==> config.mk <==
export PLATFORM = ihp-sg13g2
export DESIGN_NAME = hazard_fwd_unit
export DESIGN_NICKNAME = d
export VERILOG_FILES = /design/src/rtl/hazard_fwd_unit.sv
export SDC_FILE = /design/constraint.sdc
export NUM_CORES = 1
export LEC_CHECK = 0
export BUFFER_PORTS_ARGS = -buffer_cell sg13g2_buf_4
export CELL_PAD_IN_SITES_DETAIL_PLACEMENT = 2
export CELL_PAD_IN_SITES_GLOBAL_PLACEMENT = 2
export CORE_UTILIZATION = 21
export DETAILED_ROUTE_END_ITERATION = 10
export PLACE_DENSITY_LB_ADDON = 0.2
export SETUP_SLACK_MARGIN = 0.2
export SYNTH_ARGS = -nofsm -noshare
export SYNTH_HDL_FRONTEND = slang
export SYNTH_SLANG_ARGS = --single-unit
==> constraint.sdc <==
create_clock -name clk -period 1.35 [get_ports clk]
set_clock_uncertainty 0.05 [all_clocks]
set_input_delay 0.135 -clock clk [delete_from_list [all_inputs] [get_ports clk]]
set_output_delay 0.135 -clock clk [all_outputs]
set_load 0.1 [all_outputs]
==> src/rtl/hazard_fwd_unit.sv <==
// Hazard detection and operand-forwarding unit: EX/ID bypass selects and a load-use bubble FSM.
// Optional macro HFU_PERF_CNT_EN adds a saturating load-use bubble counter on perf_stall_cnt.
module hazard_fwd_unit #(
    parameter int unsigned NUM_SRC    = 2,
    parameter int unsigned REG_W      = 5,
    parameter int unsigned LU_BUBBLES = 1
) (
    input  logic                     clk,
    input  logic                     rst,
    input  logic [NUM_SRC*REG_W-1:0] id_rs,
    input  logic [NUM_SRC-1:0]       id_rs_valid,
    input  logic [NUM_SRC*REG_W-1:0] ex_rs,
    input  logic [REG_W-1:0]         ex_rd,
    input  logic                     ex_load_regfile,
    input  logic                     ex_is_load,
    input  logic [REG_W-1:0]         mem_rd,
    input  logic                     mem_load_regfile,
    input  logic                     mem_is_load,
    input  logic [REG_W-1:0]         wb_rd,
    input  logic                     wb_load_regfile,
    input  logic                     pipe_stall_ext,
    output logic [2*NUM_SRC-1:0]     ex_fwd_sel,
    output logic [NUM_SRC-1:0]       id_fwd_sel,
    output logic                     hold_id,
    output logic                     bubble_ex,
    output logic                     lu_busy,
    output logic [31:0]              perf_stall_cnt
);

    localparam logic [0:0] ST_RUN    = 1'b0;
    localparam logic [0:0] ST_BUBBLE = 1'b1;

    logic [0:0] state;
    logic [1:0] lu_cnt;
    logic       hit;
    logic       in_bubble;

    always_comb begin
        ex_fwd_sel = '0;
        id_fwd_sel = '0;
        for (int unsigned i = 0; i < NUM_SRC; i++) begin
            // MEM stage holds the younger result, so it wins over WB
            if (mem_load_regfile && (mem_rd != '0) && (mem_rd == ex_rs[i*REG_W +: REG_W]))
                ex_fwd_sel[2*i +: 2] = mem_is_load ? 2'd3 : 2'd1;
            else if (wb_load_regfile && (wb_rd != '0) && (wb_rd == ex_rs[i*REG_W +: REG_W]))
                ex_fwd_sel[2*i +: 2] = 2'd2;
            id_fwd_sel[i] = wb_load_regfile && (wb_rd != '0) && (wb_rd == id_rs[i*REG_W +: REG_W]);
        end
    end

    always_comb begin
        hit = 1'b0;
        if (ex_is_load && ex_load_regfile && (ex_rd != '0)) begin
            for (int unsigned i = 0; i < NUM_SRC; i++) begin
                if (id_rs_valid[i] && (id_rs[i*REG_W +: REG_W] == ex_rd))
                    hit = 1'b1;
            end
        end
    end

    // Reset masks the BUBBLE state immediately so outputs follow RUN rules while rst is high
    assign in_bubble = (state == ST_BUBBLE) && !rst;
    assign hold_id   = in_bubble || hit;
    assign bubble_ex = in_bubble || hit;
    assign lu_busy   = in_bubble;

    always_ff @(posedge clk) begin
        if (rst) begin
            state  <= ST_RUN;
            lu_cnt <= '0;
        end else if (!pipe_stall_ext) begin
            if (state == ST_RUN) begin
                if (hit && (LU_BUBBLES > 1)) begin
                    state  <= ST_BUBBLE;
                    lu_cnt <= 2'(LU_BUBBLES - 1);
                end
            end else begin
                if (lu_cnt == 2'd1) begin
                    state  <= ST_RUN;
                    lu_cnt <= '0;
                end else begin
                    lu_cnt <= lu_cnt - 2'd1;
                end
            end
        end
    end

`ifdef HFU_PERF_CNT_EN
    logic [31:0] perf_cnt;

    always_ff @(posedge clk) begin
        if (rst)
            perf_cnt <= '0;
        else if (bubble_ex && !pipe_stall_ext && (perf_cnt != '1))
            perf_cnt <= perf_cnt + 32'd1;
    end

    assign perf_stall_cnt = perf_cnt;
`else
    assign perf_stall_cnt = '0;
`endif

endmodule
# [After elaboration in Yosys (flattened, before gate mapping)]
# Index checks and enable logic that the tools add are counted.
[op_classes] add_sub_neg=1 n_eq_ne=9 n_mux=11 bitwise=1 reduce_logical=19
[op_table] op="equality test 5 bit" count=8
[op_table] op="nonzero test 5 bit" count=3
[op_table] op="logical AND 1 bit" count=13
[op_table] op="two-way mux 2 bit" count=6
[op_table] op="two-way mux 1 bit" count=5
[op_table] op="equality test 2 x 1 -> 1 bit, second input constant" count=1
[op_table] op="AND reduction 2 bit" count=1
[op_table] op="subtractor 2 x 1 -> 2 bit, second input constant" count=1
[op_table] op="logical NOT 1 bit" count=1
[op_table] op="logical OR 1 bit" count=1
[op_table] op="NOT 1 bit" count=1
[word_totals] register_bits=3 in_bits=45 output_inout_bits=41 wordCells=43

# [Longest topological paths before layout]
# Gate-level depths: netlist of the first run.
[depth] depth_word=6 depth_mapped=5

# [Worst setup path before layout of the first run]
# Ideal clock, no wire load.
[synth_path] kind="in2out" from="input port id_rs[0]" to="output port hold_id" arrival_time_ps=1744 setup_slack_ps=-579 path_stages=5 path_cell_list="xor2_1 > nor4_1 > a22oi_1 > o21ai_1 > buf_1"
[synth_via] elab_chain_cells=6
[synth_lines] item="start, declared" line_no="10" source="input logic [NUM_SRC*REG_W-1:0] id_rs,"
[synth_lines] item="equality test 5 bit" line_no="55" source="if (id_rs_valid[i] && (id_rs[i*REG_W +: REG_W] == ex_rd))"
[synth_lines] item="logical AND 1 bit" line_no="55"
[synth_lines] item="two-way mux 1 bit (2 in series)" line_no="55"
[synth_lines] item="two-way mux 1 bit" line_no="53" source="if (ex_is_load && ex_load_regfile && (ex_rd != '0)) begin"
[synth_lines] item="logical OR 1 bit"
[synth_lines] item="end, declared" line_no="24" source="output logic hold_id,"
# No other way between the ends.

# [Worst setup path after layout of the first run]
[layout_path] from="input port mem_rd[4]" to="output port ex_fwd_sel[3]"
[layout_via] elab_chain_cells=4 elab_cells_between_ends=5 cone_classes="eq/ne: 1; mux: 1; reduce/logical: 3"
[layout_lines] item="start, declared" line_no="16" source="input logic [REG_W-1:0] mem_rd,"
[layout_lines] item="nonzero test 5 bit" line_no="43" source="if (mem_load_regfile && (mem_rd != '0) && (mem_rd == ex_rs[i*REG_W +: REG_W]))"
[layout_lines] item="logical AND 1 bit" line_no="43"
[layout_lines] item="logical AND 1 bit *" line_no="43"
[layout_lines] item="two-way mux 2 bit *" line_no="43"
[layout_lines] item="end, declared" line_no="22" source="output logic [2*NUM_SRC-1:0] ex_fwd_sel,"
# Every way passes the cells marked *; elsewhere a longest branch is shown, timed or not.

==> results.py, run 1 <==
metrics = {
    "synthesis": {
        "syn-cell-area_um2": 1388,
        "yosysWarnings": 1,
        "synth-seq-area-share": 0.1059,
        "synth_seq_cells": 3,
        "yosysUniqueCellTypes": 19,
        "synth_top_flop_cell": "dfrbpq_1",
        "syn_inst": 115,
        "postSynthAreaPerCell_um2": 12.07,
    },
    "grt": {
        "grt_antenna_before_repair": 0,
        "first_global_vias": 965,
        "grt_pass1_wl_mm": 7.610,
        "grtUsageTotal": 0.05106,
        "grt.overflow.total": 0,
        "grt_start_max_net_pins": 6,
    },
    "placed_design": {
        "placed_cell_area_um2": 2190,
        "dp_hpwl_mm": 4.692,
        "io_buffers": 53,
        "place_congestion": 0.5599,
        "place_ws_ns": 0.1432,
        "placed_cells": 169,
    },
    "sta": {
        "drv_fanout": 0,
        "finalHoldViolCount": 0,
        "setup_slack_ns": 0.2164,
        "timing.final.crit_period_ns": 1.134,
        "slew_viol_final": 0,
        "tightest_slew_ns": 0.2162,
        "setup_viol": 0,
        "whs_ns": 0.07210,
        "rsz0062_at_grt": "yes",
        "relSlewSlack": 0.9138,
        "post-route-period-util": 0.8397,
        "max_freq_ghz": 0.8821,
    },
    "drt": {
        "ant_nets": 0,
        "drtIter0Drc": 14,
        "routedWlPerCell_um": 28.81,
        "drtPass1Iterations": 3,
        "drc": 0,
        "vias": 790,
        "wl_mm": 5.128,
        "via_per_inst": 4.438,
    },
    "hold_path": {
        "whs_path_depth": 2,
        "hold_path_class": "input pin to register",
        "hold_end": "lu_cnt[1]",
        "min_from": "rst",
    },
    "setup_path": {
        "worstReg2RegStart": "state",
        "cp.required_ns": 1.16,
        "cp-end-kind": "output pin",
        "r2r_cells": 4,
        "crit_arrival_ns": 0.95,
        "crit_path_max_fanout": 3,
        "criticalPathCategory": "input pin to output pin",
        "start_kind": "input pin",
        "r2r_end": "lu_cnt[1]",
        "reg2reg_slack_ns": 0.59,
    },
    "power": {
        "p_per_area_nw_per_um2": 246.5,
        "p_leak_nw": 256.3,
        "peakVddDrop_v": 0.001668,
    },
    "final_layout": {
        "diodes": 0,
        "seq_area_um2": 147.0,
        "fill_cells": 435,
        "final_cells": 178,
        "area_growth_pct": 91.11,
        "multi_input_area_um2": 1051,
        "mostFrequentLayoutCells": "buf_4, tielo, xnor2_1",
        "stdcell_area_um2": 2653,
        "drive_above_1_share": 0.3820,
        "nNetsFinal": 224,
        "final_core_utilization": 0.4144,
        "final_common_cell": "buf_4",
    },
    "clock_network": {
        "ctsHoldBuffers": 0,
        "cts_made_buffers": 3,
        "worstSkewPairLatency_ns": 0.15,
        "cts_tree": "built",
        "cts.sinks": 3,
        "cts-root-buf": "buf_4",
        "cts_max_path_buffers": 2,
        "htreeDepth": 1,
        "clk_pin_slew_ns": 0.03,
    },
    "floorplan": {
        "n_tap_cell": 0,
        "die_x_um": 116.3,
        "io_pins": 86,
        "die_height_um": 116.3,
        "start_util": 0.2168,
        "fp-row-count": 21,
        "dieArea_um2": 13530,
        "core_um2": 6401,
    },
    "outcome": {
        "status": "completed",
    },
    "job": {
        "drv_cap": 0,
    },
}
==> layout make-up <==
| class | instances | share of cell area |
|---|---|---|
| tie | 35 | 0.09576 |
| inverter | 1 | 0.002052 |
| timing repair buffer | 59 | 0.4323 |
| multi-input combinational | 76 | 0.3960 |
| clock buffer | 3 | 0.01642 |
| clock inverter | 1 | 0.002052 |
| sequential | 3 | 0.05540 |
==> worst max-delay path: stages <==
cell     delay [ns]
buf_4          0.06
or4_1          0.21
o21ai_1        0.18
nor4_2         0.08
mux2_2         0.18
buf_16         0.10
==> power by group <==
group          switching (mW)  internal (mW)  total, mW
clock                  0.0272         0.0827      0.110
combinational           0.269          0.154      0.423
sequential                  0          0.120      0.120
total                   0.296          0.357      0.654
==> Yosys cell counts, drive strengths merged, types with 2 or more instances <==
| cell type | count | area (um2) |
|---|---|---|
| xnor2 | 22 | 319.3 |
| dfrbpq | 3 | 147.0 |
| or4 | 2 | 29.03 |
| and2 | 2 | 18.14 |
| nor2 | 3 | 21.77 |
| nand3 | 7 | 63.50 |
| buf | 33 | 239.5 |
| xor2 | 20 | 290.3 |
| nor2b | 2 | 18.14 |
| mux2 | 2 | 36.29 |
| o21ai | 3 | 27.22 |
| nor4 | 9 | 119.8 |
| nand2b | 2 | 18.14 |
==> worst max path at each step <==
stage	start	endpoint	slack (ns)	cells after the start
2_1_floorplan	id_rs[0]	hold_id	-0.42	5
3_5_place_dp	wb_rd[3]	ex_fwd_sel[1]	0.14	6
3_3_place_gp	wb_rd[2]	ex_fwd_sel[1]	0.17	6
6_report	mem_rd[4]	ex_fwd_sel[3]	0.22	6
4_1_cts	ex_rs[8]	ex_fwd_sel[3]	0.20	6
5_1_grt	mem_rd[0]	ex_fwd_sel[3]	0.16	6
==> registers in the layout, indices dropped and copies added (netlist names) <==
register	count
lu_cnt	2
state	1
==> per-layer routing <==
layer   vias up  wire length [um]  track usage
Metal2      348              2848       0.1254
Metal1      442                 -            -
Metal3        0              2280      0.08401
Metal5        -                 0            0
Metal4        0                 0            0
==> stage by stage <==
step           TNS (ns)  power (mW)
2_1_floorplan    -1.246      0.3971
3_3_place_gp          0      0.4888
3_5_place_dp          0      0.4931
4_1_cts               0      0.6139
5_1_grt               0      0.6876
6_report              0      0.6539
==> logic make-up after synthesis <==
group	count (synthesis)	synth area share
xor+xnor	42	0.4392
buf+inv	34	0.1765
simple gates	27	0.2078
compound gates	5	0.03396
flops	3	0.1059
mux	2	0.02614
other cells	2	0.01046
==> what timing repair did <==
action,4_1_cts,5_1_grt
pin swaps,8,21
endpoints found under the hold margin,0,0
gates resized for setup,6,27
setup buffers,3,2
endpoints found under the setup margin,2,7
(Power assumes the default switching activity.)
==> run 2, diff against run 1 <==
CORE_UTILIZATION = 17   (was 21)
clock period = 1 ns   (was 1.35 ns; I/O delays follow)
==> run 2 against run 1 <==
Core utilization is 5.2 points lower. Sequential share of layout area fell by 0.28 points. Via count is 9.7% higher. Worst setup slack lost 0.28 ns. The flow now finishes with violations (negative setup slack). Critical path depth is 1 higher. Cell count increased by 11%. Highest routed layer is now Metal4. Routed wire length grew 10%. Power is 37% higher. Critical endpoint is now bubble_ex. Sequential power is 36% higher. Global-route usage fell by 0.29 points. First-iteration DRC count increased to 3.0 times the previous value.
==> results.py, run 2 (synthesis results as in run 1) <==
metrics = {
    "outcome": {
        "status": "finished with violations",
        "failed_checks": "negative setup slack",
    },
    "power": {
        "power_mw": 0.8979,
        "p_leak_nw": 329.7,
        "peakVddDrop_v": 0.004090,
        "p_per_area_nw_per_um2": 317.6,
    },
    "setup_path": {
        "start_kind": "input pin",
        "r2r_cells": 4,
        "reg2reg_slack_ns": 0.28,
        "worstReg2RegStart": "state",
        "r2r_end": "lu_cnt[1]",
        "crit_arrival_ns": 0.92,
        "criticalPathCategory": "input pin to output pin",
        "cp.required_ns": 0.85,
        "crit_path_max_fanout": 3,
        "cp-end-kind": "output pin",
    },
    "floorplan": {
        "fp-row-count": 23,
        "io_pins": 86,
        "die_height_um": 125.4,
        "core_um2": 7804,
        "start_util": 0.1779,
        "dieArea_um2": 15720,
        "n_tap_cell": 0,
        "die_x_um": 125.4,
    },
    "final_layout": {
        "drive_above_1_share": 0.3939,
        "area_growth_pct": 103.7,
        "mostFrequentLayoutCells": "buf_4, tielo, xnor2_1",
        "largest_register_ffs": 2,
        "nNetsFinal": 244,
        "fill_cells": 563,
        "final_core_utilization": 0.3622,
        "stdcell_area_um2": 2827,
        "final_common_cell": "buf_4",
        "reg_top3": "lu_cnt (2), state (1)",
        "regMostFlops": "lu_cnt",
        "seq_area_um2": 148.8,
        "diodes": 0,
        "multi_input_area_um2": 1041,
    },
    "grt": {
        "first_global_vias": 1076,
        "grt_start_max_net_pins": 5,
        "grtUsageTotal": 0.04814,
        "grt.overflow.total": 0,
        "grt_pass1_wl_mm": 8.136,
        "grt_antenna_before_repair": 0,
    },
    "sta": {
        "rsz0062_at_grt": "yes",
        "drv_fanout": 0,
        "tightest_slew_ns": 0.1762,
        "slew_viol_final": 0,
        "finalHoldViolCount": 0,
        "setup_viol": 5,
        "timing.final.crit_period_ns": 1.068,
        "max_freq_ghz": 0.9366,
        "post-route-period-util": 1.068,
        "relSlewSlack": 0.9297,
        "fin_tns_setup_ns": -0.2762,
        "setup_slack_ns": -0.06765,
    },
    "drt": {
        "metal3_length_mm": 2.568,
        "drtPass1Iterations": 4,
        "wl_mm": 5.653,
        "via_per_inst": 4.379,
        "routedWlPerCell_um": 28.55,
        "metal4_wirelength_um": 17,
        "metal2_length_mm": 3.067,
        "vias": 867,
        "drc": 0,
        "ant_nets": 0,
        "drtIter0Drc": 42,
    },
    "placed_design": {
        "dp_hpwl_mm": 5.071,
        "placed_cell_area_um2": 2370,
        "io_buffers": 53,
        "place_ws_ns": -0.1115,
        "place_congestion": 0.5684,
    },
    "clock_network": {
        "worstSkewPairLatency_ns": 0.15,
        "cts.sinks": 3,
        "cts_tree": "built",
        "cts_max_path_buffers": 2,
        "cts-root-buf": "buf_4",
        "htreeDepth": 1,
        "clk_pin_slew_ns": 0.03,
        "cts_made_buffers": 3,
    },
    "hold_path": {
        "hold_path_class": "input pin to register",
        "whs_path_depth": 2,
        "min_from": "rst",
        "hold_end": "lu_cnt[0]",
    },
    "job": {
        "drv_cap": 0,
    },
}
## run 2: cell types whose count changed in the layout (fill, tap and decap cells not counted), sizes merged
cell and delta:
buf +20
## run 2: timing repair
item                                    4_1_cts  5_1_grt
setup buffers                                 2        1
endpoints found under the setup margin        9       10
pin swaps                                     7       10
gates cloned                                  0        0
hold buffers                                  0        0
gates resized for setup                      21       17
## run 2: area by class of cell
type | count | share of cell area
Sequential cell | 3 | 0.05263
Clock inverter | 1 | 0.001926
Inverter | 1 | 0.001926
Timing Repair Buffer | 79 | 0.4698
Multi-Input combinational cell | 76 | 0.3684
Clock buffer | 3 | 0.01540
Tie cell | 35 | 0.08986
## run 2: worst max-delay path, stage by stage
cell     delay, ns
buf_8         0.06
xor2_1        0.11
nor4_2        0.16
a22oi_1       0.12
o21ai_1       0.11
buf_2         0.14
buf_16        0.11
## run 2: report_power, final
part / switching [mW] / internal, mW / total [mW]
Combinational: 0.370 / 0.214 / 0.585
Sequential: 0 / 0.163 / 0.163
Clock: 0.0383 / 0.112 / 0.150
Total: 0.409 / 0.489 / 0.898
## run 2: metal layers
layer,vias up,part of all wire,track usage
Metal1,488,-,-
Metal2,377,0.54,0.1178
Metal3,2,0.45,0.07940
Metal4,0,0.0030,0
Metal5,-,0,0
## run 2: worst max-delay path by stage
stage,startpoint,to,slack [ns],cells after the start
after floorplan,id_rs[0],hold_id,-0.70,5
after global routing,ex_rd[3],bubble_ex,-0.14,8
after CTS,wb_rd[2],ex_fwd_sel[3],-0.07,6
final,ex_rd[2],bubble_ex,-0.07,7
after detailed placement,mem_rd[0],ex_fwd_sel[1],-0.11,6
after global placement,mem_rd[0],ex_fwd_sel[3],-0.09,6
## run 2: metrics by stage
step,hold WS (ns),instances
floorplan,0.1059,148
global placement,0.1897,191
detailed placement,0.1936,191
CTS,0.03374,197
global route,0.03611,198
finish,0.03401,198
==> run 3, diff against run 2 <==
RECOVER_POWER = 50   (was default)
==> run 3 against run 2 <==
The flow still finishes with violations (negative setup slack). Sequential share of layout area about the same. Non-clock buffer count unchanged. Clock power is essentially flat. Design area shrank 0.32%. Combinational power is essentially flat. Fmax unchanged. Global-route usage stayed put. Sequential power hardly changed. Die area unchanged. Cell count unchanged. Register-to-register slack worse by 0.03 ns. Largest cell class unchanged.
==> results.py, run 3 (synthesis results as in run 1) <==
metrics = {
    "final_layout": {
        "reg_top3": "lu_cnt (2), state (1)",
        "drive_above_1_share": 0.3838,
        "nNetsFinal": 244,
        "mostFrequentLayoutCells": "buf_4, tielo, xnor2_1",
        "largest_register_ffs": 2,
        "area_growth_pct": 103.0,
        "regMostFlops": "lu_cnt",
        "diodes": 0,
        "final_common_cell": "buf_4",
        "final_core_utilization": 0.3611,
    },
    "grt": {
        "grtUsageTotal": 0.04814,
        "first_global_vias": 1076,
        "grt_antenna_before_repair": 0,
        "grt.overflow.total": 0,
        "grt_pass1_wl_mm": 8.136,
        "grt_start_max_net_pins": 5,
    },
    "outcome": {
        "failed_checks": "negative setup slack",
        "status": "finished with violations",
    },
    "power": {
        "p_leak_nw": 329.9,
        "peakVddDrop_v": 0.004090,
        "seqPwrFrac": 0.181,
        "power_switching_share": 0.4554,
        "p_comb_frac": 0.651,
        "switching_power_mw": 0.4085,
        "p_per_area_nw_per_um2": 318.4,
        "power.internal_mw": 0.4882,
        "power_frac_clock": 0.167,
    },
    "floorplan": {
        "fp-row-count": 23,
        "start_util": 0.1779,
        "core_um2": 7804,
        "die_height_um": 125.4,
        "n_tap_cell": 0,
        "die_x_um": 125.4,
        "io_pins": 86,
        "dieArea_um2": 15720,
    },
    "drt": {
        "wl_mm": 5.653,
        "ant_nets": 0,
        "drc": 0,
        "vias": 869,
        "drtIter0Drc": 42,
        "drtPass1Iterations": 4,
        "via_per_inst": 4.389,
        "routedWlPerCell_um": 28.55,
    },
    "placed_design": {
        "io_buffers": 53,
        "dp_hpwl_mm": 5.071,
        "place_congestion": 0.5684,
    },
    "setup_path": {
        "criticalPathCategory": "input pin to output pin",
        "cp.required_ns": 0.85,
        "start_kind": "input pin",
        "crit_chain": "buf_8, xor2_1, nor4_2, a22oi_1, o21ai_1, buf_2, buf_16",
        "cpLargestDelayFamily": "buffers and inverters",
        "critPathMaxStageDelay_ns": 0.16,
        "critPathBufInv": 3,
        "cp-end-kind": "output pin",
        "crit_path_max_fanout": 3,
        "slowest_stage": "nor4_2",
        "crit_arrival_ns": 0.92,
    },
    "clock_network": {
        "cts-root-buf": "buf_4",
        "cts.sinks": 3,
        "htreeDepth": 1,
        "cts_made_buffers": 3,
        "clk_pin_slew_ns": 0.03,
        "cts_max_path_buffers": 2,
        "worstSkewPairLatency_ns": 0.15,
        "cts_tree": "built",
    },
    "sta": {
        "finalHoldViolCount": 0,
        "slew_viol_final": 0,
        "timing.final.crit_period_ns": 1.068,
        "rsz0062_at_grt": "yes",
        "setup_slack_ns": -0.06765,
        "tightest_slew_ns": 0.1762,
        "relSlewSlack": 0.9297,
        "setup_viol": 5,
        "max_freq_ghz": 0.9366,
        "post-route-period-util": 1.068,
        "whs_ns": 0.03404,
        "drv_fanout": 0,
    },
    "job": {
        "drv_cap": 0,
    },
    "hold_path": {
        "hold_path_class": "input pin to register",
    },
}
run 3: worst paths after layout:
kind / end / cells after the start / slack (ns) / start
max: bubble_ex / 7 / -0.07 / ex_rd[2]
min: lu_cnt[0] / 2 / 0.03 / rst
max reg2reg: lu_cnt[1] / 4 / 0.25 / state
min reg2reg: state / 1 / 0.26 / lu_cnt[0]
run 3: what timing repair did:
| item | in CTS | in global routing |
|---|---|---|
| hold buffers | 0 | 0 |
| resized for setup | 21 | 17 |
| pin swaps | 7 | 10 |
| setup buffers | 2 | 1 |
| setup endpoints to repair | 9 | 10 |
| cloned | 0 | 0 |
run 3: layout make-up:
type | count | area, um2
Clock buffer | 3 | 43.55
Clock inverter | 1 | 5.443
Fill cell | 564 | 4986
Inverter | 1 | 5.443
Multi-Input combinational cell | 76 | 1032
Sequential cell | 3 | 148.8
Tie cell | 35 | 254.0
Timing Repair Buffer | 79 | 1328
run 3: routing by layer:
layer	global-route usage	routed length, um
Metal2	0.1178	3065
Metal3	0.07940	2570
Metal4	0	17
Metal5	0	0
run 3: per-stage QoR:
stage | setup TNS (ns) | std cells | instance area [um2] | worst slack [ns] | power (mW)
global placement | -0.3481 | 191 | 2370 | -0.08862 | 0.6804
global route | -0.6915 | 198 | 2818 | -0.1410 | 0.9410
CTS | -0.3165 | 197 | 2698 | -0.07169 | 0.8795
finish | -0.2762 | 198 | 2818 | -0.06765 | 0.8970
detailed placement | -0.4834 | 191 | 2370 | -0.1115 | 0.6894
floorplan | -2.991 | 148 | 1669 | -0.7005 | 0.5361
run 3: power by group through the flow:
| stage | sequential (mW) | clock (mW) | combinational, mW |
|---|---|---|---|
| final | 0.163 | 0.150 | 0.584 |
| after global routing | 0.163 | 0.163 | 0.615 |
| after CTS | 0.163 | 0.155 | 0.562 |
| after detailed placement | 0.164 | 0 | 0.525 |
| after global placement | 0.164 | 0 | 0.517 |
| after floorplan | 0.164 | 0 | 0.372 |
